[src/rtl/control_unit.sv]
// control_unit: fetch/decode/execute sequencer for the 8-bit accumulator CPU.
// Drives PC, IR, operand register and accumulator controls, and runs a
// req/ack handshake to memory.
//
// Optional build macro: CTRL_TIMEOUT_EN
//   defined   - an 8-bit wait counter sends the FSM to FAULT when mem_req has
//               been held TIMEOUT+1 cycles without mem_ack.
//   undefined - the FSM waits indefinitely; fault is tied low.
//
// state   | meaning
// --------+------------------------------------------------------------
// FETCH   | request instruction word at PC; on ack load IR, bump PC
// DECODE  | inspect opcode, choose operand fetch / halt / next fetch
// OPFETCH | request operand word at PC; on ack load OPR, bump PC
// EXEC    | memory access at OPR (LOAD/ADD/SUB/STORE) or PC load (JMP/JZ)
// HALT    | terminal until reset
// FAULT   | handshake timeout, terminal until reset
module control_unit #(
  parameter int unsigned TIMEOUT = 15
) (
  input  logic       clk,
  input  logic       reset,
  input  logic [7:0] ir,
  input  logic       zero,
  input  logic       mem_ack,
  output logic       load_PC,
  output logic       incr_PC,
  output logic       load_IR,
  output logic       load_OPR,
  output logic       load_ACC,
  output logic [1:0] alu_op,
  output logic       addr_sel,
  output logic       mem_req,
  output logic       mem_we,
  output logic       halted,
  output logic       fault,
  output logic [2:0] state
);

  localparam logic [2:0] S_FETCH   = 3'd0;
  localparam logic [2:0] S_DECODE  = 3'd1;
  localparam logic [2:0] S_OPFETCH = 3'd2;
  localparam logic [2:0] S_EXEC    = 3'd3;
  localparam logic [2:0] S_HALT    = 3'd4;
  localparam logic [2:0] S_FAULT   = 3'd5;

  localparam logic [3:0] OP_LOAD  = 4'h1;
  localparam logic [3:0] OP_STORE = 4'h2;
  localparam logic [3:0] OP_ADD   = 4'h3;
  localparam logic [3:0] OP_SUB   = 4'h4;
  localparam logic [3:0] OP_JMP   = 4'h5;
  localparam logic [3:0] OP_JZ    = 4'h6;
  localparam logic [3:0] OP_HALT  = 4'hF;

  if (TIMEOUT < 1 || TIMEOUT > 255) begin : g_bad_timeout
    $error("control_unit: TIMEOUT must be in 1..255");
  end

  logic [2:0] state_q;
  logic [2:0] state_d;
  logic [3:0] opcode;
  logic       unused_ir_low;

  logic       lpc_c;
  logic       ipc_c;
  logic       lir_c;
  logic       lopr_c;
  logic       lacc_c;
  logic [1:0] alu_c;
  logic       asel_c;
  logic       req_c;
  logic       we_c;

  assign opcode        = ir[7:4];
  assign unused_ir_low = ^ir[3:0];

`ifdef CTRL_TIMEOUT_EN
  localparam logic [7:0] TIMEOUT_CNT = 8'(TIMEOUT);
  logic [7:0] wait_q;
  logic       timed_out;

  // A request that reaches the limit without ack abandons the handshake.
  assign timed_out = req_c && !mem_ack && (wait_q == TIMEOUT_CNT);
`endif

  // Next-state and output decode from registered state plus ack/zero/opcode.
  always_comb begin
    state_d = state_q;
    lpc_c   = 1'b0;
    ipc_c   = 1'b0;
    lir_c   = 1'b0;
    lopr_c  = 1'b0;
    lacc_c  = 1'b0;
    alu_c   = 2'b00;
    asel_c  = 1'b0;
    req_c   = 1'b0;
    we_c    = 1'b0;
    case (state_q)
      S_FETCH: begin
        req_c = 1'b1;
        if (mem_ack) begin
          lir_c   = 1'b1;
          ipc_c   = 1'b1;
          state_d = S_DECODE;
        end
      end
      S_DECODE: begin
        if (opcode >= OP_LOAD && opcode <= OP_JZ) state_d = S_OPFETCH;
        else if (opcode == OP_HALT)               state_d = S_HALT;
        else                                      state_d = S_FETCH;
      end
      S_OPFETCH: begin
        req_c = 1'b1;
        if (mem_ack) begin
          lopr_c  = 1'b1;
          ipc_c   = 1'b1;
          state_d = S_EXEC;
        end
      end
      S_EXEC: begin
        case (opcode)
          OP_LOAD, OP_ADD, OP_SUB: begin
            asel_c = 1'b1;
            req_c  = 1'b1;
            if (mem_ack) begin
              lacc_c  = 1'b1;
              alu_c   = (opcode == OP_ADD) ? 2'b01 :
                        (opcode == OP_SUB) ? 2'b10 : 2'b00;
              state_d = S_FETCH;
            end
          end
          OP_STORE: begin
            asel_c = 1'b1;
            req_c  = 1'b1;
            we_c   = 1'b1;
            if (mem_ack) state_d = S_FETCH;
          end
          OP_JMP: begin
            lpc_c   = 1'b1;
            state_d = S_FETCH;
          end
          OP_JZ: begin
            lpc_c   = zero;
            state_d = S_FETCH;
          end
          default: state_d = S_FETCH;
        endcase
      end
      S_HALT:  state_d = S_HALT;
      S_FAULT: state_d = S_FAULT;
      default: state_d = S_FETCH;
    endcase
`ifdef CTRL_TIMEOUT_EN
    if (timed_out) state_d = S_FAULT;
`endif
  end

  // State register.
  always_ff @(posedge clk or negedge reset) begin
    if (!reset) state_q <= S_FETCH;
    else        state_q <= state_d;
  end

`ifdef CTRL_TIMEOUT_EN
  // Wait counter: restarts on every state change and on ack, counts stalled request cycles.
  always_ff @(posedge clk or negedge reset) begin
    if (!reset)                          wait_q <= 8'd0;
    else if (state_d != state_q)         wait_q <= 8'd0;
    else if (req_c && mem_ack)           wait_q <= 8'd0;
    else if (req_c)                      wait_q <= wait_q + 8'd1;
  end

  assign fault = (state_q == S_FAULT) && reset;
`else
  assign fault = 1'b0;
`endif

  // Outputs are gated by reset so an in-flight request drops immediately.
  assign load_PC  = lpc_c  & reset;
  assign incr_PC  = ipc_c  & reset;
  assign load_IR  = lir_c  & reset;
  assign load_OPR = lopr_c & reset;
  assign load_ACC = lacc_c & reset;
  assign alu_op   = alu_c  & {2{reset}};
  assign addr_sel = asel_c & reset;
  assign mem_req  = req_c  & reset;
  assign mem_we   = we_c   & reset;
  assign halted   = (state_q == S_HALT) && reset;
  assign state    = state_q;

endmodule

[config.mk]
export PLATFORM = ihp-sg13g2
export DESIGN_NAME = control_unit
export DESIGN_NICKNAME = d
export VERILOG_FILES = /design/src/rtl/control_unit.sv
export SDC_FILE = /design/constraint.sdc
export NUM_CORES = 1
export LEC_CHECK = 0
export BUFFER_PORTS_ARGS = -buffer_cell sg13g2_buf_1
export CORE_AREA = 22 22 85 88
export DETAILED_ROUTE_END_ITERATION = 6
export DIE_AREA = 0 0 107 110
export GPL_TIMING_DRIVEN = 0
export PLACE_DENSITY = 0.36
export SYNTH_ARGS = -nofsm -noshare
export SYNTH_HDL_FRONTEND = slang
export SYNTH_SLANG_ARGS = --single-unit
[constraint.sdc]
create_clock -name clk -period 2.4 [get_ports clk]
set_input_delay 0.48 -clock clk [delete_from_list [all_inputs] [get_ports clk]]
set_output_delay 0.48 -clock clk [all_outputs]
set_load 0.02 [all_outputs]
Yosys cells after proc, flatten, opt, wreduce, memory -nomap -nowiden --
Index checks and enable logic that the tools add are counted.
Storage, ports and cells: register bits after elaboration 3, bits of input ports 12, output and inout port bits 15, logic and storage cells 59
Cells by class: $lt $le $gt $ge 2, equality and inequality tests 15, mux-type cells 25, bitwise logic cells 9, reductions and logical operators 7
Operator list (number):
- 3-bit 2-to-1 mux | 6
- 3-bit case mux with 6 select lines | 1
- 4-bit by 3-bit equality test with 1-bit output (second input constant) | 3
- 1-bit 2-to-1 mux | 11
- 2-bit 2-to-1 mux | 5
- 1-bit AND | 8
- 4-bit by 2-bit equality test with 1-bit output (second input constant) | 2
- 3-bit by 2-bit equality test with 1-bit output (second input constant) | 2
- 3-bit equality test (second input constant) | 2
- 4-bit by 1-bit equality test with 1-bit output (second input constant) | 1
- 4-bit equality test (second input constant) | 1
- 4-bit by 1-bit greater-or-equal comparator with 1-bit output (second input constant) | 1
- 4-bit by 3-bit <= comparator with 1-bit output (second input constant) | 1
- 2-bit inequality test (second input constant) | 2
- 1-bit case mux with 2 select lines | 2
- 4-bit OR reduction | 1
- 3-bit by 1-bit equality test with 1-bit output (second input constant) | 1
- 3-bit zero test | 1
- 3-bit inequality test (second input constant) | 1
- 3-bit AND reduction | 1
- 3-bit OR reduction | 1
- 2-bit AND | 1
- 1-bit logical AND | 2
- 2-bit OR reduction | 1

Longest topological paths before layout --
Gate-level depths: netlist of the first run.
depth after elaboration 7, depth in mapped cells 3, mapped depth without buffers 3

Worst setup path before layout of the first run --
Ideal clock, no wire load.
path type in2out, from input port mem_ack, to output port load_IR, arrival time 1055 ps, data required time 1920 ps, slack 865 ps, stages 3, path buffers 0, cells stage by stage nor2b_1 nor2b_1 nor2b_1
Between the ends: word-level cells in the longest chain between the ends 3
Ends and longest elaborated chain:
- start: declaration | line 25 | input logic mem_ack,
- 1-bit 2-to-1 mux | line 101 | if (mem_ack) begin
- 1-bit 2-to-1 mux | line 98 | case (state_q)
- 1-bit AND | line 181 | assign load_IR = lir_c & reset;
- end: declaration | line 28 | output logic load_IR,
Every way passes these cells.

Worst setup path in the final report of the first run --
from input port reset, to output port alu_op[0]
Between the ends: word-level cells in the longest chain between the ends 1
Ends and longest elaborated chain:
- start: declaration | line 22 | input logic reset,
- 2-bit AND | line 184 | assign alu_op = alu_c & {2{reset}};
- end: declaration | line 31 | output logic [1:0] alu_op,
Every way passes these cells.

==> results of run 1 <==
-- cells by family (layout without fill, tap and decap cells) --
| logic type | after synthesis | in the layout | synth area share |
|---|---|---|---|
| buffers and inverters | 8 | 33 | 0.0779 |
| muxes | 1 | 1 | 0.0312 |
| and+or+nand+nor | 34 | 34 | 0.548 |
| other | 1 | 1 | 0.0125 |
| AOI/OAI and AO/OA | 5 | 5 | 0.0779 |
| DFF | 3 | 3 | 0.252 |
-- placed cells by master, fill, tap and decap left out, types with 3 or more instances in the layout --
cell             synthesis  routed
sg13g2_dfrbpq_1          3       3
sg13g2_nand2_1           5       5
sg13g2_nand3_1           4       4
sg13g2_a21oi_1           3       3
sg13g2_nand4_1           4       4
sg13g2_inv_1             7       8
sg13g2_buf_1             1      22
sg13g2_nor2b_1           5       5
sg13g2_and2_1            3       3
sg13g2_nor2_1            5       5
sg13g2_buf_2             0       3
-- power breakdown --
group	internal [µW]	total [µW]	switching (µW)
clock network	25.6	41.3	15.5
logic	46.7	113	66.1
registers	94.2	115	20.8
total	167	269	102
-- per-stage QoR --
| stage | utilization | setup WS, ns | total power (µW) | area [µm²] | std cells |
|---|---|---|---|---|---|
| after floorplan | - | 0.865 | 189 | 582 | 52 |
| after CTS | 0.190 | 0.685 | 272 | 767 | 77 |
| after detailed placement | 0.182 | 0.683 | 231 | 735 | 73 |
| after global routing | 0.190 | 0.589 | 291 | 767 | 77 |
| final | 0.190 | 0.694 | 269 | 767 | 77 |
| after global placement | 0.182 | 0.681 | 231 | 735 | 73 |
-- final timing paths --
kind                       slack (ns)      from         to
setup / recovery                 0.69     reset  alu_op[0]
hold / removal                   0.33  state[1]   state[2]
setup reg to reg                 1.58  state[1]   state[0]
hold reg to reg                  0.33  state[1]   state[2]
max in group asynchronous        1.74     reset   state[0]
min in group asynchronous        0.63     reset   state[1]
-- layer usage --
metal / vias up / wire length (µm)
Metal5: - / 0
Metal4: 0 / 0
Metal3: 0 / 873
Metal2: 169 / 916
Metal1: 224 / -
-- final cells by class --
type                            instances  area share
Timing Repair Buffer                   21       0.199
Sequential cell                         3       0.191
Tie cell                                1     0.00946
Multi-Input combinational cell         40       0.499
Inverter                                7      0.0496
Buffer                                  1     0.00946
Clock buffer                            3      0.0355
Clock inverter                          1     0.00709
-- worst register-to-register path, stage by stage (launching register included) --
cell             delay [ns]
sg13g2_dfrbpq_1        0.24
sg13g2_nor2b_2         0.19
sg13g2_nand4_1         0.16
sg13g2_a21oi_1         0.09
==> results.py, run 1 <==
metrics = {
    "synth": {
        "postSynthNetCount": 64,
        "ys.flop_type": "sg13g2_dfrbpq_1",
        "most_common_library_cells_after_synthesis": "sg13g2_inv_1, sg13g2_nand2_1, sg13g2_nor2_1, sg13g2_nor2b_1",
        "yosys_warnings": 1,
        "syn-cell-area_um2": 582,
        "synth_area_leader_cell": "sg13g2_dfrbpq_1",
        "synth.yosys.seq_area_share": 0.252,
        "synth.area.top_cells": "sg13g2_dfrbpq_1, sg13g2_nor2b_1, sg13g2_nand4_1",
        "total_of_flip_flops_plus_latches_after_synthesis": 3,
        "yosysTopAreaCellShare": 0.252,
        "netlist_instances": 52,
        "post-synth-top-count-cell": "sg13g2_inv_1",
        "synth.distinct_cells": 19,
        "postSynthAreaPerCell_um2": 11.2,
    },
    "global_route": {
        "grt_busiest_layer": "Metal2",
        "gr-usage-metal4": 0,
        "grt_first_pass_wirelength_um": 2760,
        "grt_util_all_layers": 0.0217,
        "maximum_number_of_pins_on_one_net_before_global_route_repair": 9,
        "grt_use_metal3": 0.0382,
        "groute.layer.metal2.usage": 0.0494,
        "number_of_antenna_violations_at_the_first_check_in_global_routing": 0,
        "via_count_of_the_first_global_routing_pass": 433,
        "grt_overflow_total": 0,
    },
    "floorplan": {
        "rows": 17,
        "pin_count": 27,
        "die_area_um2": 11800,
        "dieHeight_um": 110,
        "taps": 0,
        "floorplan.core_area_um2": 4040,
        "die_width_um": 107,
        "initial_utilization": 0.144,
    },
    "job": {
        "drv_cap": 0,
    },
    "routing": {
        "post_drt_wl_per_cell_um": 23.2,
        "first_iter_violations": 12,
        "antenna_left": 0,
        "remaining_drc_errors": 0,
        "routed-via-count": 393,
        "routed_wl_um": 1790,
        "drt_first_pass_iters": 3,
        "mean_number_of_vias_per_cell": 5.10,
    },
    "critical_path": {
        "worst-path-max-fanout": 6,
        "worst-r2r-cell-count": 3,
        "worstSetupPathType": "input pin to primary output",
        "crit_arrival_ns": 1.23,
        "critPathSlowestCell": "sg13g2_nand4_1",
        "buffers_inverters_on_critical_path": 2,
        "cp-start-kind": "input pin",
        "end_kind": "primary output",
        "worst_path_largest_cell_delay_ns": 0.19,
        "required_ns": 1.92,
        "cp_top_family": "simple AND/OR/NAND/NOR gates",
        "worstPathCellList": "buf_1 > and2_1 > nand4_1 > nor4_2 > buf_1",
        "crit_path_frequent_cell": "sg13g2_buf_1",
        "critical_path_depth": 5,
    },
    "cells_and_area": {
        "design.final.nets": 90,
        "multi_input_area_um2": 383,
        "layout_stage_area_growth_over_the_synthesis_result_pct": 31.8,
        "regArea_um2": 147,
        "fillCellCount": 312,
        "post_route_cells_drive_above_1_share": 0.0649,
        "antenna_cells_inserted": 0,
        "largest_register_ffs": 3,
    },
    "sta": {
        "fin_tns_setup_ns": 0,
        "hold-worst-slack_ns": 0.328,
        "slew_viol_final": 0,
        "clk_skew_ns": 0.00471,
        "max_clock_freq_mhz": 586,
        "rsz_0062_raised_after_global_routing": "no",
        "max_slew.worst_pin.slew_ns": 0.180,
        "pins_over_their_fanout_limit": 0,
        "setup_viol_count_final": 0,
        "timing.final.crit_share": 0.711,
        "min_period_ns": 1.71,
        "maxSlewHeadroom": 0.928,
        "final-hold-violation-count": 0,
    },
    "clock_network": {
        "htree_depth": 1,
        "numCtsBuffers": 3,
        "cts_max_path_buffers": 2,
        "post_cts.repair.setup_buffers": 0,
        "clock_transition_at_the_register_clock_pins_on_the_worst_setup_and_hold_paths_after_cts_ns": 0.03,
        "cts_hold_buf": 0,
        "cells_resized_by_post_cts_repair": 0,
        "cts_tree": "built",
        "clk_latency_ns": 0.13,
        "cts_sink_cnt": 3,
        "cts-root-buf": "sg13g2_buf_2",
    },
    "power": {
        "power.leakage_uw": 0.203,
        "peakVddDrop_uv": 653,
        "power_density_nw_per_um2": 351,
    },
    "placement": {
        "dp_hpwl_um": 1530,
        "place.gp.congestion": 0.505,
        "port_buffers": 21,
    },
    "run_status": {
        "run_status": "finished, final reports clean",
    },
    "hold_path": {
        "worst_hold_path.num_cells": 1,
        "min_path_type": "register to register",
    },
}
(Power assumes the default switching activity.)
==> run 2: changes to the inputs <==
Settings changed: PLACE_DENSITY 0.36 to 0.37.
Clock period 2.4 ns to 1.4 ns, I/O delays scaled along.
==> results.py, run 2 (synthesized netlist as in run 1, its figures left out) <==
metrics = {
    "run_status": {
        "run_status": "finished, final reports clean",
    },
    "floorplan": {
        "pin_count": 27,
        "die_width_um": 107,
        "floorplan.core_area_um2": 4040,
        "taps": 0,
        "initial_utilization": 0.144,
        "dieHeight_um": 110,
        "rows": 17,
        "die_area_um2": 11800,
    },
    "clock_network": {
        "clk_latency_ns": 0.14,
        "clock_transition_at_the_register_clock_pins_on_the_worst_setup_and_hold_paths_after_cts_ns": 0.03,
        "cts_sink_cnt": 3,
        "cts_tree": "built",
        "numCtsBuffers": 3,
        "cts_max_path_buffers": 2,
        "htree_depth": 1,
        "cts-root-buf": "sg13g2_buf_2",
    },
    "cells_and_area": {
        "layout_stage_area_growth_over_the_synthesis_result_pct": 34.9,
        "fin_util": 0.194,
        "design.final.nets": 92,
        "final-instance-count-excl-fill": 79,
        "mostFrequentLayoutCells": "sg13g2_buf_1, sg13g2_inv_1",
        "post_route_cells_drive_above_1_share": 0.0886,
        "antenna_cells_inserted": 0,
        "regArea_um2": 147,
        "multi_input_area_um2": 383,
        "fillCellCount": 311,
        "largest_register_ffs": 3,
        "final_common_cell": "sg13g2_buf_1",
    },
    "routing": {
        "antenna_left": 0,
        "routed_wl_um": 1840,
        "post_drt_wl_per_cell_um": 23.3,
        "mean_number_of_vias_per_cell": 5.11,
        "remaining_drc_errors": 0,
        "routed-via-count": 404,
        "first_iter_violations": 34,
        "drt_first_pass_iters": 4,
    },
    "placement": {
        "place.gp.congestion": 0.508,
        "dp_hpwl_um": 1560,
        "preCtsSetupSlack_ns": 0.0883,
        "post_place_cells": 73,
        "port_buffers": 21,
    },
    "power": {
        "peakVddDrop_uv": 977,
        "power.leakage_uw": 0.202,
        "power_density_nw_per_um2": 597,
    },
    "sta": {
        "slew_viol_final": 0,
        "pins_over_their_fanout_limit": 0,
        "timing.final.crit_share": 0.918,
        "maxSlewHeadroom": 0.939,
        "max_slew.worst_pin.slew_ns": 0.153,
        "min_period_ns": 1.29,
        "rsz_0062_raised_after_global_routing": "no",
        "fin_ws_ns": 0.114,
        "fin_tns_setup_ns": 0,
        "final-hold-violation-count": 0,
        "hold-worst-slack_ns": 0.337,
        "setup_viol_count_final": 0,
        "max_clock_freq_mhz": 778,
        "clk_skew_ns": 0.00263,
    },
    "job": {
        "drv_cap": 0,
    },
    "critical_path": {
        "worstSetupPathType": "register to primary output",
        "end_kind": "primary output",
        "crit_arrival_ns": 1.01,
        "worst-path-max-fanout": 7,
        "cp-start-kind": "register",
        "required_ns": 1.12,
    },
    "global_route": {
        "grt_first_pass_wirelength_um": 2820,
        "number_of_antenna_violations_at_the_first_check_in_global_routing": 0,
        "grt_util_all_layers": 0.0223,
        "via_count_of_the_first_global_routing_pass": 441,
        "grt_overflow_total": 0,
        "maximum_number_of_pins_on_one_net_before_global_route_repair": 9,
    },
    "hold_path": {
        "min_path_type": "register to register",
    },
}
run 2: area by class of cell:
cell class                 instances  share of cell area
clock inverter                     1             0.00693
tie                                1             0.00924
timing repair buffer              23               0.217
clock buffer                       3              0.0346
multi-input combinational         40               0.487
inverter                           7              0.0485
buffer                             1             0.00924
sequential                         3               0.187
run 2: worst paths after layout:
path | slack, ns | cells after the start | start | end
max in group asynchronous | 0.95 | 1 | reset | state[0]
min | 0.34 | 1 | state[1] | state[2]
min reg2reg | 0.34 | 1 | state[1] | state[2]
max | 0.11 | 5 | state[1] | alu_op[0]
min in group asynchronous | 0.42 | 1 | reset | state[2]
max reg2reg | 0.58 | 3 | state[1] | state[0]
run 2: critical path, stage by stage (launching register included):
cell and delay [ns]:
sg13g2_dfrbpq_1 0.25, sg13g2_nor2b_2 0.18, sg13g2_nand4_1 0.11, sg13g2_buf_2 0.11
sg13g2_nor4_2 0.08, sg13g2_buf_1 0.14
run 2: timing repair:
item / in CTS / in global routing
gates resized for setup: 0 / 1
hold buffers: 0 / 0
setup endpoints to repair: 0 / 5
setup buffers: 0 / 2
run 2: metrics by stage:
step,area [µm²],power [µW]
after global placement,735,396
after global routing,786,511
after detailed placement,735,397
after floorplan,582,324
final,786,469
after CTS,767,472
run 2: report_power, final:
part	switching [µW]	internal (µW)	total [µW]
clock network	28.0	43.9	72.1
logic	115	84.0	199
registers	36.7	161	198
total	179	289	469
run 2: per-layer routing:
| layer | wire length, µm | track usage | up-vias |
|---|---|---|---|
| Metal1 | - | - | 230 |
| Metal2 | 944 | 0.0511 | 170 |
| Metal3 | 883 | 0.0392 | 4 |
| Metal4 | 12 | 0 | 0 |
| Metal5 | 0 | 0 | - |
